`src/rtl/sm83_alu_pkg.sv`:
```
// Shared types and constants for the SM83 nibble-serial ALU.
// Holds op codes, sequencer states, nibble-slice functions and DAA adjust constants.
package sm83_alu_pkg;

  typedef enum logic [4:0] {
    OP_ADD, OP_ADC, OP_SUB, OP_SBC, OP_AND, OP_XOR, OP_OR, OP_CP,
    OP_INC, OP_DEC, OP_DAA, OP_RLC, OP_RRC, OP_RL, OP_RR, OP_SLA,
    OP_SRA, OP_SRL, OP_SWAP
  } alu_op_t;

  typedef enum logic [1:0] {
    ST_IDLE, ST_LO, ST_HI, ST_DONE
  } alu_state_t;

  typedef enum logic [1:0] {
    NF_ARITH, NF_AND, NF_XOR, NF_OR
  } nib_fn_t;

  localparam logic [7:0] DAA_LO_ADJ   = 8'h06;
  localparam logic [7:0] DAA_HI_ADJ   = 8'h60;
  localparam logic [7:0] DAA_HI_LIMIT = 8'h99;

endpackage

```
`src/rtl/sm83_alu_nibble.sv`:
```
// Combinational 4-bit add/subtract/logic slice; time-shared by both nibble passes.
// In subtract mode cin and cout carry borrow sense, so the chained borrow needs no fix-up.
module sm83_alu_nibble
  import sm83_alu_pkg::*;
(
  input  logic [3:0] x,
  input  logic [3:0] y,
  input  logic       cin,
  input  logic       sub,
  input  nib_fn_t    logic_op,
  output logic [3:0] r,
  output logic       cout
);

  logic [3:0] y_eff;
  logic [4:0] sum;

  always_comb begin
    y_eff = sub ? ~y : y;
    sum   = {1'b0, x} + {1'b0, y_eff} + {4'd0, cin ^ sub};
    r     = sum[3:0];
    cout  = sum[4] ^ sub;
    case (logic_op)
      NF_AND:  begin r = x & y; cout = 1'b0; end
      NF_XOR:  begin r = x ^ y; cout = 1'b0; end
      NF_OR:   begin r = x | y; cout = 1'b0; end
      default: ;
    endcase
  end

endmodule

```
`src/rtl/sm83_alu_nibble_seq.sv`:
```
// Nibble-serial SM83 ALU: start at edge N, half carry strobed after N+1, full result after N+2.
// start is honoured only while ready (IDLE/DONE); requests during LO/HI are silently dropped.
module sm83_alu_nibble_seq
  import sm83_alu_pkg::*;
#(
  parameter int OP_W   = 5,
  parameter bit DAA_EN = 1'b1
) (
  input  logic            clk,
  input  logic            rst_n,
  input  logic            start,
  input  logic [OP_W-1:0] op,
  input  logic [7:0]      a,
  input  logic [7:0]      b,
  input  logic            c_in,
  input  logic            h_in,
  input  logic            n_in,
  output logic            ready,
  output logic            hc_valid,
  output logic            c_valid,
  output logic            carry_out,
  output logic [7:0]      result,
  output logic            zero_out,
  output logic            sign_out,
  output logic            shift_out,
  output logic            daa_carry
);

  alu_state_t state_q;
  alu_op_t    op_q;
  logic [7:0] a_q, b_q, result_q;
  logic [3:0] lo_q;
  logic       c_q, h_q, n_q, carry_q, zero_q, sign_q, shift_q, daac_q;

  logic [7:0] y8, daa_corr, sh_res, res_d;
  logic       sub, cin0, is_shift, sh_out, lo_fix, hi_fix, daac_d, in_hi;
  nib_fn_t    fn;
  logic [3:0] nib_x, nib_y, nib_r;
  logic       nib_cin, nib_cout;

  // DAA correction depends only on latched operands, so it is stable across both passes.
  always_comb begin
    lo_fix   = n_q ? h_q : (h_q || (a_q[3:0] > 4'd9));
    hi_fix   = n_q ? c_q : (c_q || (a_q > DAA_HI_LIMIT));
    daa_corr = (lo_fix ? DAA_LO_ADJ : 8'h00) | (hi_fix ? DAA_HI_ADJ : 8'h00);
    daac_d   = DAA_EN && (op_q == OP_DAA) && hi_fix;
  end

  always_comb begin
    y8       = b_q;
    sub      = 1'b0;
    cin0     = 1'b0;
    fn       = NF_ARITH;
    is_shift = 1'b0;
    case (op_q)
      OP_ADC:         cin0 = c_q;
      OP_SUB, OP_CP:  sub = 1'b1;
      OP_SBC:         begin sub = 1'b1; cin0 = c_q; end
      OP_AND:         fn = NF_AND;
      OP_XOR:         fn = NF_XOR;
      OP_OR:          fn = NF_OR;
      OP_INC:         y8 = 8'h01;
      OP_DEC:         begin y8 = 8'h01; sub = 1'b1; end
      OP_DAA: begin
        y8  = DAA_EN ? daa_corr : 8'h00;
        sub = DAA_EN && n_q;
      end
      OP_RLC, OP_RRC, OP_RL, OP_RR, OP_SLA, OP_SRA, OP_SRL, OP_SWAP: is_shift = 1'b1;
      default: ;
    endcase
  end

  always_comb begin
    sh_res = a_q;
    sh_out = 1'b0;
    case (op_q)
      OP_RLC:  begin sh_res = {a_q[6:0], a_q[7]}; sh_out = a_q[7]; end
      OP_RRC:  begin sh_res = {a_q[0], a_q[7:1]}; sh_out = a_q[0]; end
      OP_RL:   begin sh_res = {a_q[6:0], c_q};    sh_out = a_q[7]; end
      OP_RR:   begin sh_res = {c_q, a_q[7:1]};    sh_out = a_q[0]; end
      OP_SLA:  begin sh_res = {a_q[6:0], 1'b0};   sh_out = a_q[7]; end
      OP_SRA:  begin sh_res = {a_q[7], a_q[7:1]}; sh_out = a_q[0]; end
      OP_SRL:  begin sh_res = {1'b0, a_q[7:1]};   sh_out = a_q[0]; end
      OP_SWAP: sh_res = {a_q[3:0], a_q[7:4]};
      default: ;
    endcase
  end

  assign in_hi   = (state_q == ST_HI);
  assign nib_x   = in_hi ? a_q[7:4] : a_q[3:0];
  assign nib_y   = in_hi ? y8[7:4]  : y8[3:0];
  assign nib_cin = in_hi ? carry_q  : cin0;
  assign res_d   = is_shift ? sh_res : {nib_r, lo_q};

  sm83_alu_nibble u_nibble (
    .x        (nib_x),
    .y        (nib_y),
    .cin      (nib_cin),
    .sub      (sub),
    .logic_op (fn),
    .r        (nib_r),
    .cout     (nib_cout)
  );

  always_ff @(posedge clk or negedge rst_n) begin
    if (!rst_n) begin
      state_q  <= ST_IDLE;
      op_q     <= OP_ADD;
      a_q      <= 8'h00;
      b_q      <= 8'h00;
      c_q      <= 1'b0;
      h_q      <= 1'b0;
      n_q      <= 1'b0;
      lo_q     <= 4'h0;
      carry_q  <= 1'b0;
      result_q <= 8'h00;
      zero_q   <= 1'b0;
      sign_q   <= 1'b0;
      shift_q  <= 1'b0;
      daac_q   <= 1'b0;
    end else begin
      case (state_q)
        ST_IDLE, ST_DONE: begin
          if (start) begin
            state_q <= ST_LO;
            op_q    <= alu_op_t'(op);
            a_q     <= a;
            b_q     <= b;
            c_q     <= c_in;
            h_q     <= h_in;
            n_q     <= n_in;
          end else begin
            state_q <= ST_IDLE;
          end
        end
        ST_LO: begin
          state_q <= ST_HI;
          lo_q    <= nib_r;
          carry_q <= nib_cout && !is_shift;
        end
        ST_HI: begin
          state_q  <= ST_DONE;
          carry_q  <= nib_cout && !is_shift;
          result_q <= res_d;
          zero_q   <= (res_d == 8'h00);
          sign_q   <= res_d[7];
          shift_q  <= is_shift && sh_out;
          daac_q   <= daac_d;
        end
        default: state_q <= ST_IDLE;
      endcase
    end
  end

  assign ready     = (state_q == ST_IDLE) || (state_q == ST_DONE);
  assign hc_valid  = (state_q == ST_HI);
  assign c_valid   = (state_q == ST_DONE);
  assign carry_out = carry_q;
  assign result    = result_q;
  assign zero_out  = zero_q;
  assign sign_out  = sign_q;
  assign shift_out = shift_q;
  assign daa_carry = daac_q;

endmodule
```
`config.mk`:
```
export PLATFORM = ihp-sg13g2
export DESIGN_NAME = sm83_alu_nibble_seq
export DESIGN_NICKNAME = d
export VERILOG_FILES = /design/src/rtl/sm83_alu_pkg.sv /design/src/rtl/sm83_alu_nibble.sv /design/src/rtl/sm83_alu_nibble_seq.sv
export SDC_FILE = /design/constraint.sdc
export NUM_CORES = 1
export LEC_CHECK = 0
export ABC_CLOCK_PERIOD_IN_PS = 2400
export BUFFER_PORTS_ARGS = -buffer_cell sg13g2_buf_2
export CAP_MARGIN = 40
export CORE_MARGIN = 20
export CORE_UTILIZATION = 32
export CTS_BUF_LIST = sg13g2_buf_2 sg13g2_buf_4 sg13g2_buf_8
export CTS_CLUSTER_DIAMETER = 40
export DETAILED_ROUTE_END_ITERATION = 16
export MAX_ROUTING_LAYER = Metal4
export PLACE_DENSITY = 0.48
export SYNTH_ARGS = -nofsm -noshare
export SYNTH_HDL_FRONTEND = slang
export SYNTH_SLANG_ARGS = --single-unit
```
`constraint.sdc`:
```
create_clock -name clk -period 2.4 [get_ports clk]
set_input_delay 0.12 -clock clk [delete_from_list [all_inputs] [get_ports clk]]
set_output_delay 0.12 -clock clk [all_outputs]
set_load 0.05 [all_outputs]
```
; ---- Word level (Yosys, flattened, before mapping)
; Index checks and enable logic that the tools add are counted.
[word_totals]
in_bits = 27
ramBits = 0
reg_bits = 43
mem_count = 0
output_inout_bits = 16
romBits = 0
latchBits = 0
word_cells = 88
[op_classes]
bitwise = 7
n_div = 0
n_eq_ne = 24
n_reduce_logical = 19
magnitude_cmp = 2
addsub = 2
n_shift = 0
mul = 0
mux = 20
[op_table]
columns = cell, n
row1 = case mux 8 bit (8 select lines), 1
row2 = equality test 5 x 4 -> 1 bit (second input constant), 8
row3 = equality test 5 x 3 -> 1 bit (second input constant), 4
row4 = case mux 8 bit (2 select lines), 1
row5 = equality test 5 bit (second input constant), 3
row6 = two-way mux 4 bit, 3
row7 = case mux 2 bit (3 select lines), 2
row8 = case mux 4 bit (3 select lines), 1
row9 = equality test 5 x 2 -> 1 bit (second input constant), 2
row10 = equality test 2 bit (second input constant), 4
row11 = greater-than comparator 8 bit (second input constant), 1
row12 = zero test 8 bit, 1
row13 = two-way mux 8 bit, 1
row14 = OR reduction 2 bit, 4
row15 = OR reduction 4 bit, 2
row16 = OR reduction 8 bit, 1
row17 = two-way mux 1 bit, 7
row18 = two-way mux 7 bit, 1
row19 = bitwise OR 3 x 7 -> 7 bit, 1
row20 = OR reduction 3 bit, 2
row21 = adder 4 x 4 -> 5 bit, 1
row22 = adder 5 x 1 -> 5 bit, 1
row23 = equality test 5 x 1 -> 1 bit (second input constant), 1
row24 = AND 4 bit, 1
row25 = 13 further kinds, 20

; ---- Depth between registers and ports, before layout
[logic_depth]
ltp_word = 14
mapped_depth = 12
mapped_depth_nobuf = 11

; ---- Modules after synthesis
; Synthesis repeated with hierarchy kept, for this count alone.
[unflattened]
hier_cells = 294
hier_area_um2 = 4838.7
[modules_own_cells]
columns = module, cells_each, area_per_inst_um2, seq_area_each_um2, n_inst
row1 = sm83_alu_nibble_seq, 219, 4065.8, 2057.5, 1
row2 = sm83_alu_nibble, 75, 772.9, 0.0, 1

; ---- Worst setup path after synthesis
; No wires, ideal clock.
[synth_timing]
path_type = flip-flop to flip-flop
start = register state_q[0]
end = register zero_q, in the netlist zero_out
path_stages_with_launch = 12
synth_period_minus_slack_ps = 1736
setup_time_ps = 127
slack_ps = 664
path_buffers = 1
required_time_ps = 2273
arrival_time_ps = 1608
path_cell_list = dfrbpq_1 nand2b_2 buf_8 mux2_1 or4_1 o21ai_1 a21oi_1 a22oi_1 xnor2_1 o21ai_1 or4_1 o21ai_1
[synth_between]
elab_chain_cells = 9
word_cells_on_any_way = 15
classes_between = add/sub (2) / eq/ne (1) / mux (6) / bitwise (5) / reduce/logical (1)
[synth_rtl]
columns = item, line
row1 = "start, declared", sm83_alu_nibble_seq.sv:29  ; alu_state_t state_q;
row2 = "start signal, assigned", sm83_alu_nibble_seq.sv:107  ; state_q <= ST_IDLE;
row3 = "start signal, assigned", sm83_alu_nibble_seq.sv:125  ; state_q <= ST_LO;
row4 = "start signal, assigned", sm83_alu_nibble_seq.sv:133  ; state_q <= ST_IDLE;
row5 = equality test 2 bit *, "sm83_alu_nibble_seq.sv:89, sm83_alu_nibble_seq.sv:122"
row6 = two-way mux 4 bit, sm83_alu_nibble_seq.sv:91  ; assign nib_y = in_hi ? y8[7:4] : y8[3:0];
row7 = NOT 4 bit, sm83_alu_nibble.sv:19  ; y_eff = sub ? ~y : y;
row8 = two-way mux 4 bit, sm83_alu_nibble.sv:19
row9 = adder 4 x 4 -> 5 bit, sm83_alu_nibble.sv:20  ; sum = {1'b0, x} + {1'b0, y_eff} + {4'd0, cin ^ sub};
row10 = adder 5 x 1 -> 5 bit, sm83_alu_nibble.sv:20
row11 = case mux 4 bit (3 select lines), sm83_alu_nibble.sv:23  ; case (logic_op)
row12 = two-way mux 8 bit, sm83_alu_nibble_seq.sv:93  ; assign res_d = is_shift ? sh_res : {nib_r, lo_q};
row13 = zero test 8 bit, sm83_alu_nibble_seq.sv:145  ; zero_q <= (res_d == 8'h00);
row14 = "end signal, assigned", sm83_alu_nibble_seq.sv:145
row15 = "end, declared", sm83_alu_nibble_seq.sv:33  ; logic c_q, h_q, n_q, carry_q, zero_q, sign_q, shift_q, daac_q;
; Mark *: on every way between the ends. The rest lies on a longest branch, timed or not.
; A chain may end at the register's enable or synchronous reset.

; ---- Final worst setup path
[layout_timing]
start = register op_q[3]
end = register result_q[7], in the netlist result[7]
[layout_between]
elab_chain_cells = 10
word_cells_on_any_way = 43
classes_between = add/sub (2) / eq/ne (21) / mux (11) / bitwise (5) / reduce/logical (4)
[layout_rtl]
columns = item, line
row1 = "start, declared", sm83_alu_nibble_seq.sv:30  ; alu_op_t op_q;
row2 = "start signal, assigned", sm83_alu_nibble_seq.sv:126  ; op_q <= alu_op_t'(op);
row3 = equality test 5 x 4 -> 1 bit, sm83_alu_nibble_seq.sv:55  ; case (op_q)
row4 = OR reduction 2 bit (no source line), --
row5 = case mux 8 bit (2 select lines), sm83_alu_nibble_seq.sv:55
row6 = two-way mux 4 bit, sm83_alu_nibble_seq.sv:91
row7 = NOT 4 bit, sm83_alu_nibble.sv:19
row8 = two-way mux 4 bit, sm83_alu_nibble.sv:19
row9 = adder 4 x 4 -> 5 bit, sm83_alu_nibble.sv:20
row10 = adder 5 x 1 -> 5 bit, sm83_alu_nibble.sv:20
row11 = case mux 4 bit (3 select lines), sm83_alu_nibble.sv:23
row12 = two-way mux 8 bit *, sm83_alu_nibble_seq.sv:93
row13 = "end signal, assigned", sm83_alu_nibble_seq.sv:144  ; result_q <= res_d;
row14 = "end, declared", sm83_alu_nibble_seq.sv:31  ; logic [7:0] a_q, b_q, result_q;
; Marked as above.

==> metrics.md <==
| Metric | Value |
|---|---|
| Port-buffer cells | 42 |
| Setup Skew | 0.00348 ns |
| Number of global-route vias before repair | 2592 |
| Slew headroom | 0.858 |
| Yosys cell types | 30 |
| Clock Tree Root | buf_4 |
| Htree depth | 3 |
| Post-Syn Area | between 0.004 and 0.005 mm² |
| Clock Path Buffers | 2 |
| RSZ-0062 raised after global routing | no |
| Final hold viol count | 0 |
| Clock-pin slew on the worst setup and hold paths | 0.05 ns |
| DRT Pass-1 Iters | 4 |
| P&R area growth vs syn | 11.7% |
| Iteration-0 DRC Markers | around 140 |
| Max-cap violations | 0 |
| Total Die Area | 0.0271 mm² |
| CP max stage delay | 0.30 ns |
| Post-Route WL | 10.6 mm |
| WL per Instance | ~28 µm |
| Family with the most delay on the worst path | compound AO/OA/AOI/OAI gates |
| Slew @ Worst Pin | 0.355 ns |
| Metal4 routed WL | 209 µm |
| Initial antenna violation count | 0 |
| Tot GR Track Use | 0.0778 |
| Cts hold-fix bufs | 0 |
| Hold WC Path Type | input port to flip-flop |
| Register bit total from synthesis | 42 |
| Remaining Overflow, GRT | 0 |
| CP endpoint | result[7]$_DFFE_PN0P_ |
| CTS resizes | 0 |
| Via density | 6.47 |
| Max Clk Rate | 0.476 GHz |
| CP Cell Sequence | buf_1, nand2b_1, nor3_1, o21ai_1, a21oi_1, or3_1, a221oi_1, a21o_1, o21ai_1, nand3b_1, mux2_1 |
| Endpoint type of the worst setup path | flip-flop |
| R2R depth | 11 |
| Die Ht | 165 µm |
| Final ANT Viol Nets | 0 |
| TritonCTS clock tree | done |
| Die Wd | 165 µm |
| Synth Flop Type | dfrbpq_1 |
| CP Data Required Time | 2.52 ns |
| Starting Density | 0.330 |
| Tcrit/Tclk final | 0.876 |
| Post-detail-place hpwl | 8.48 mm |
| DRT Metal2 WL | about 5.6 mm |
| Post-route cell area | 0.00554 mm² |
| Final setup vio count | 0 |
| Share of cells above drive strength 1 | 0.152 |
| Critical path's slowest cell | a21oi_1 |
| Placed cell areas | around 0.0054 mm² |
| Synth Instances | around 320 |
| Max-fanout violation count | 0 |
| Metal3 WL post-DR | 4.81 mm |
| # diodes | 0 |
| Seq/Total Area, Yosys | 0.415 |
| Critical path arrival | 2.22 ns |
| Pins Over Slew Limit | 0 |
| Worst path depth | 11 |
| Crit path max fanout | 7 |
| Origin of the worst setup path | op_q[3]$_DFFE_PN0P_ |
| Yosys warnings | 1 |
| TAP cells | 0 |
| Reg-to-Reg Start | op_q[3]$_DFFE_PN0P_ |
| Setup bufs post-CTS | 0 |
| R2R Setup Slk | 0.30 ns |
| Nets@finish | 405 |
| GPL Wtd Cong | about 0.6 |
| Worst skew pair latency | 0.23 ns |
| Hold slack | between 0.07 and 0.08 ns |
| # fillers | 981 |
| Outcome | finished, final reports clean |
| CP Buf/Inv Count | 1 |
| Avg Inst Size Synth | 15.8 µm² |
| Critical path type | flip-flop to flip-flop |
| Via count | 2470 |
| First-pass GRT wire length | 16.9 mm |
| CTS Buf Count | 9 |
| I/O pin count | 43 |
| Most frequent CP cell | o21ai_1 |
| Row cnt | 32 |
| Period minus WS final | roughly 2.1 ns |
| Post-route DRC | 0 |
| Syn_nets | 342 |
| Core area | 0.0150 mm² |
| FF-to-FF End | result[7]$_DFFE_PN0P_ |
| TritonCTS Sinks | between 40 and 50 |
| Critical path startpoint category | flip-flop |
| Final TNS setup | 0 ns |
| Largest net degree at the start of global routing | 9 |
==> flip-flops by register name, indices dropped and copies added, names as in the netlist <==
signal     count
lo_q           4
zero_out       1
a_q            8
op_q           5
result         8
daa_carry      1
state_q        2
carry_out      1
h_q            1
b_q            8
c_q            1
n_q            1
shift_out      1
==> cell usage after synthesis, types with 3 or more instances <==
cell	number	area [µm²]
nor4_1	8	87.1
dfrbpq_1	42	2060
o21ai_1	31	281
nand4_1	4	43.5
a22oi_1	12	130
a21oi_2	3	43.5
nor3_1	8	72.6
a221oi_1	8	116
inv_1	20	109
buf_1	12	87.1
mux2_1	37	671
nand2b_1	9	81.6
and2_1	7	63.5
a21oi_1	19	172
a21o_1	7	88.9
nand3_1	11	99.8
or4_1	3	43.5
nand3b_1	5	63.5
nor2_1	23	167
xnor2_1	9	131
nand2_1	25	181
==> metrics by stage <==
step	util	setup slack, ns	cells
final	0.369	0.298	382
after global routing	0.369	0.120	382
after CTS	0.369	0.295	382
after detailed placement	0.358	0.306	367
after global placement	0.358	0.357	367
after floorplan	-	0.664	315
==> layout by cell type (no fill, tap or decap) <==
| master | netlist | final |
|---|---|---|
| buf_4 | 0 | 9 |
| a22oi_1 | 12 | 12 |
| nand3_1 | 11 | 11 |
| nor2b_1 | 2 | 2 |
| a21oi_1 | 19 | 19 |
| nor4_2 | 1 | 1 |
| and2_1 | 7 | 7 |
| or3_1 | 1 | 1 |
| inv_1 | 20 | 26 |
| a21oi_2 | 3 | 3 |
| a221oi_1 | 8 | 8 |
| nor2b_2 | 1 | 1 |
| inv_4 | 1 | 1 |
| nor2_1 | 23 | 23 |
| nand2_1 | 25 | 25 |
| xor2_1 | 1 | 1 |
| nand2b_2 | 1 | 1 |
| nor4_1 | 8 | 8 |
| mux2_1 | 37 | 37 |
| o21ai_1 | 31 | 31 |
| dfrbpq_1 | 42 | 42 |
| nor3_1 | 8 | 8 |
| nand4_1 | 4 | 4 |
| buf_1 | 12 | 26 |
| buf_2 | 2 | 42 |
| nand2b_1 | 9 | 9 |
| xnor2_1 | 9 | 9 |
| or4_1 | 3 | 3 |
| a21o_1 | 7 | 7 |
| nand3b_1 | 5 | 5 |
==> layout make-up <==
cell class	instances	area [µm²]	area share
clock buffer	9	131	0.0236
inverter	21	120	0.0216
multi-input combinational	236	2630	0.475
timing repair buffer	68	570	0.103
sequential	42	2060	0.371
clock inverter	6	32.7	0.00589
==> routing by layer <==
metal | track usage | vias up | share of wire
Metal5 | - | - | 0
Metal4 | 0 | 0 | 0.020
Metal3 | 0.0889 | 47 | 0.45
Metal2 | 0.141 | 1132 | 0.53
Metal1 | - | 1291 | -
==> logic make-up after synthesis <==
family                 count (synthesis)  share of synthesized area
AO/OA/AOI/OAI                         80                      0.168
XOR/XNOR                              10                     0.0293
buffers and inverters                 37                     0.0548
flip-flops                            42                      0.415
multiplexers                          37                      0.135
AND/OR/NAND/NOR                      109                      0.198
==> how the worst min path moves through the flow <==
stage | from | endpoint | cells past startpoint
4_1_cts | b[1] | b_q[1]$_DFFE_PN0P_ | 2
6_report | b[1] | b_q[1]$_DFFE_PN0P_ | 2
2_1_floorplan | rst_n | a_q[0]$_DFFE_PN0P_ | 0
5_1_grt | h_in | h_q$_DFFE_PN0P_ | 2
3_5_place_dp | zero_out$_DFFE_PN0P_ | zero_out$_DFFE_PN0P_ | 2
3_3_place_gp | lo_q[0]$_DFFE_PN0P_ | lo_q[0]$_DFFE_PN0P_ | 2
Power is left out: the tool's default activity adds up to more than one toggle a clock period on the data nets, which glitch-free logic cannot reach.
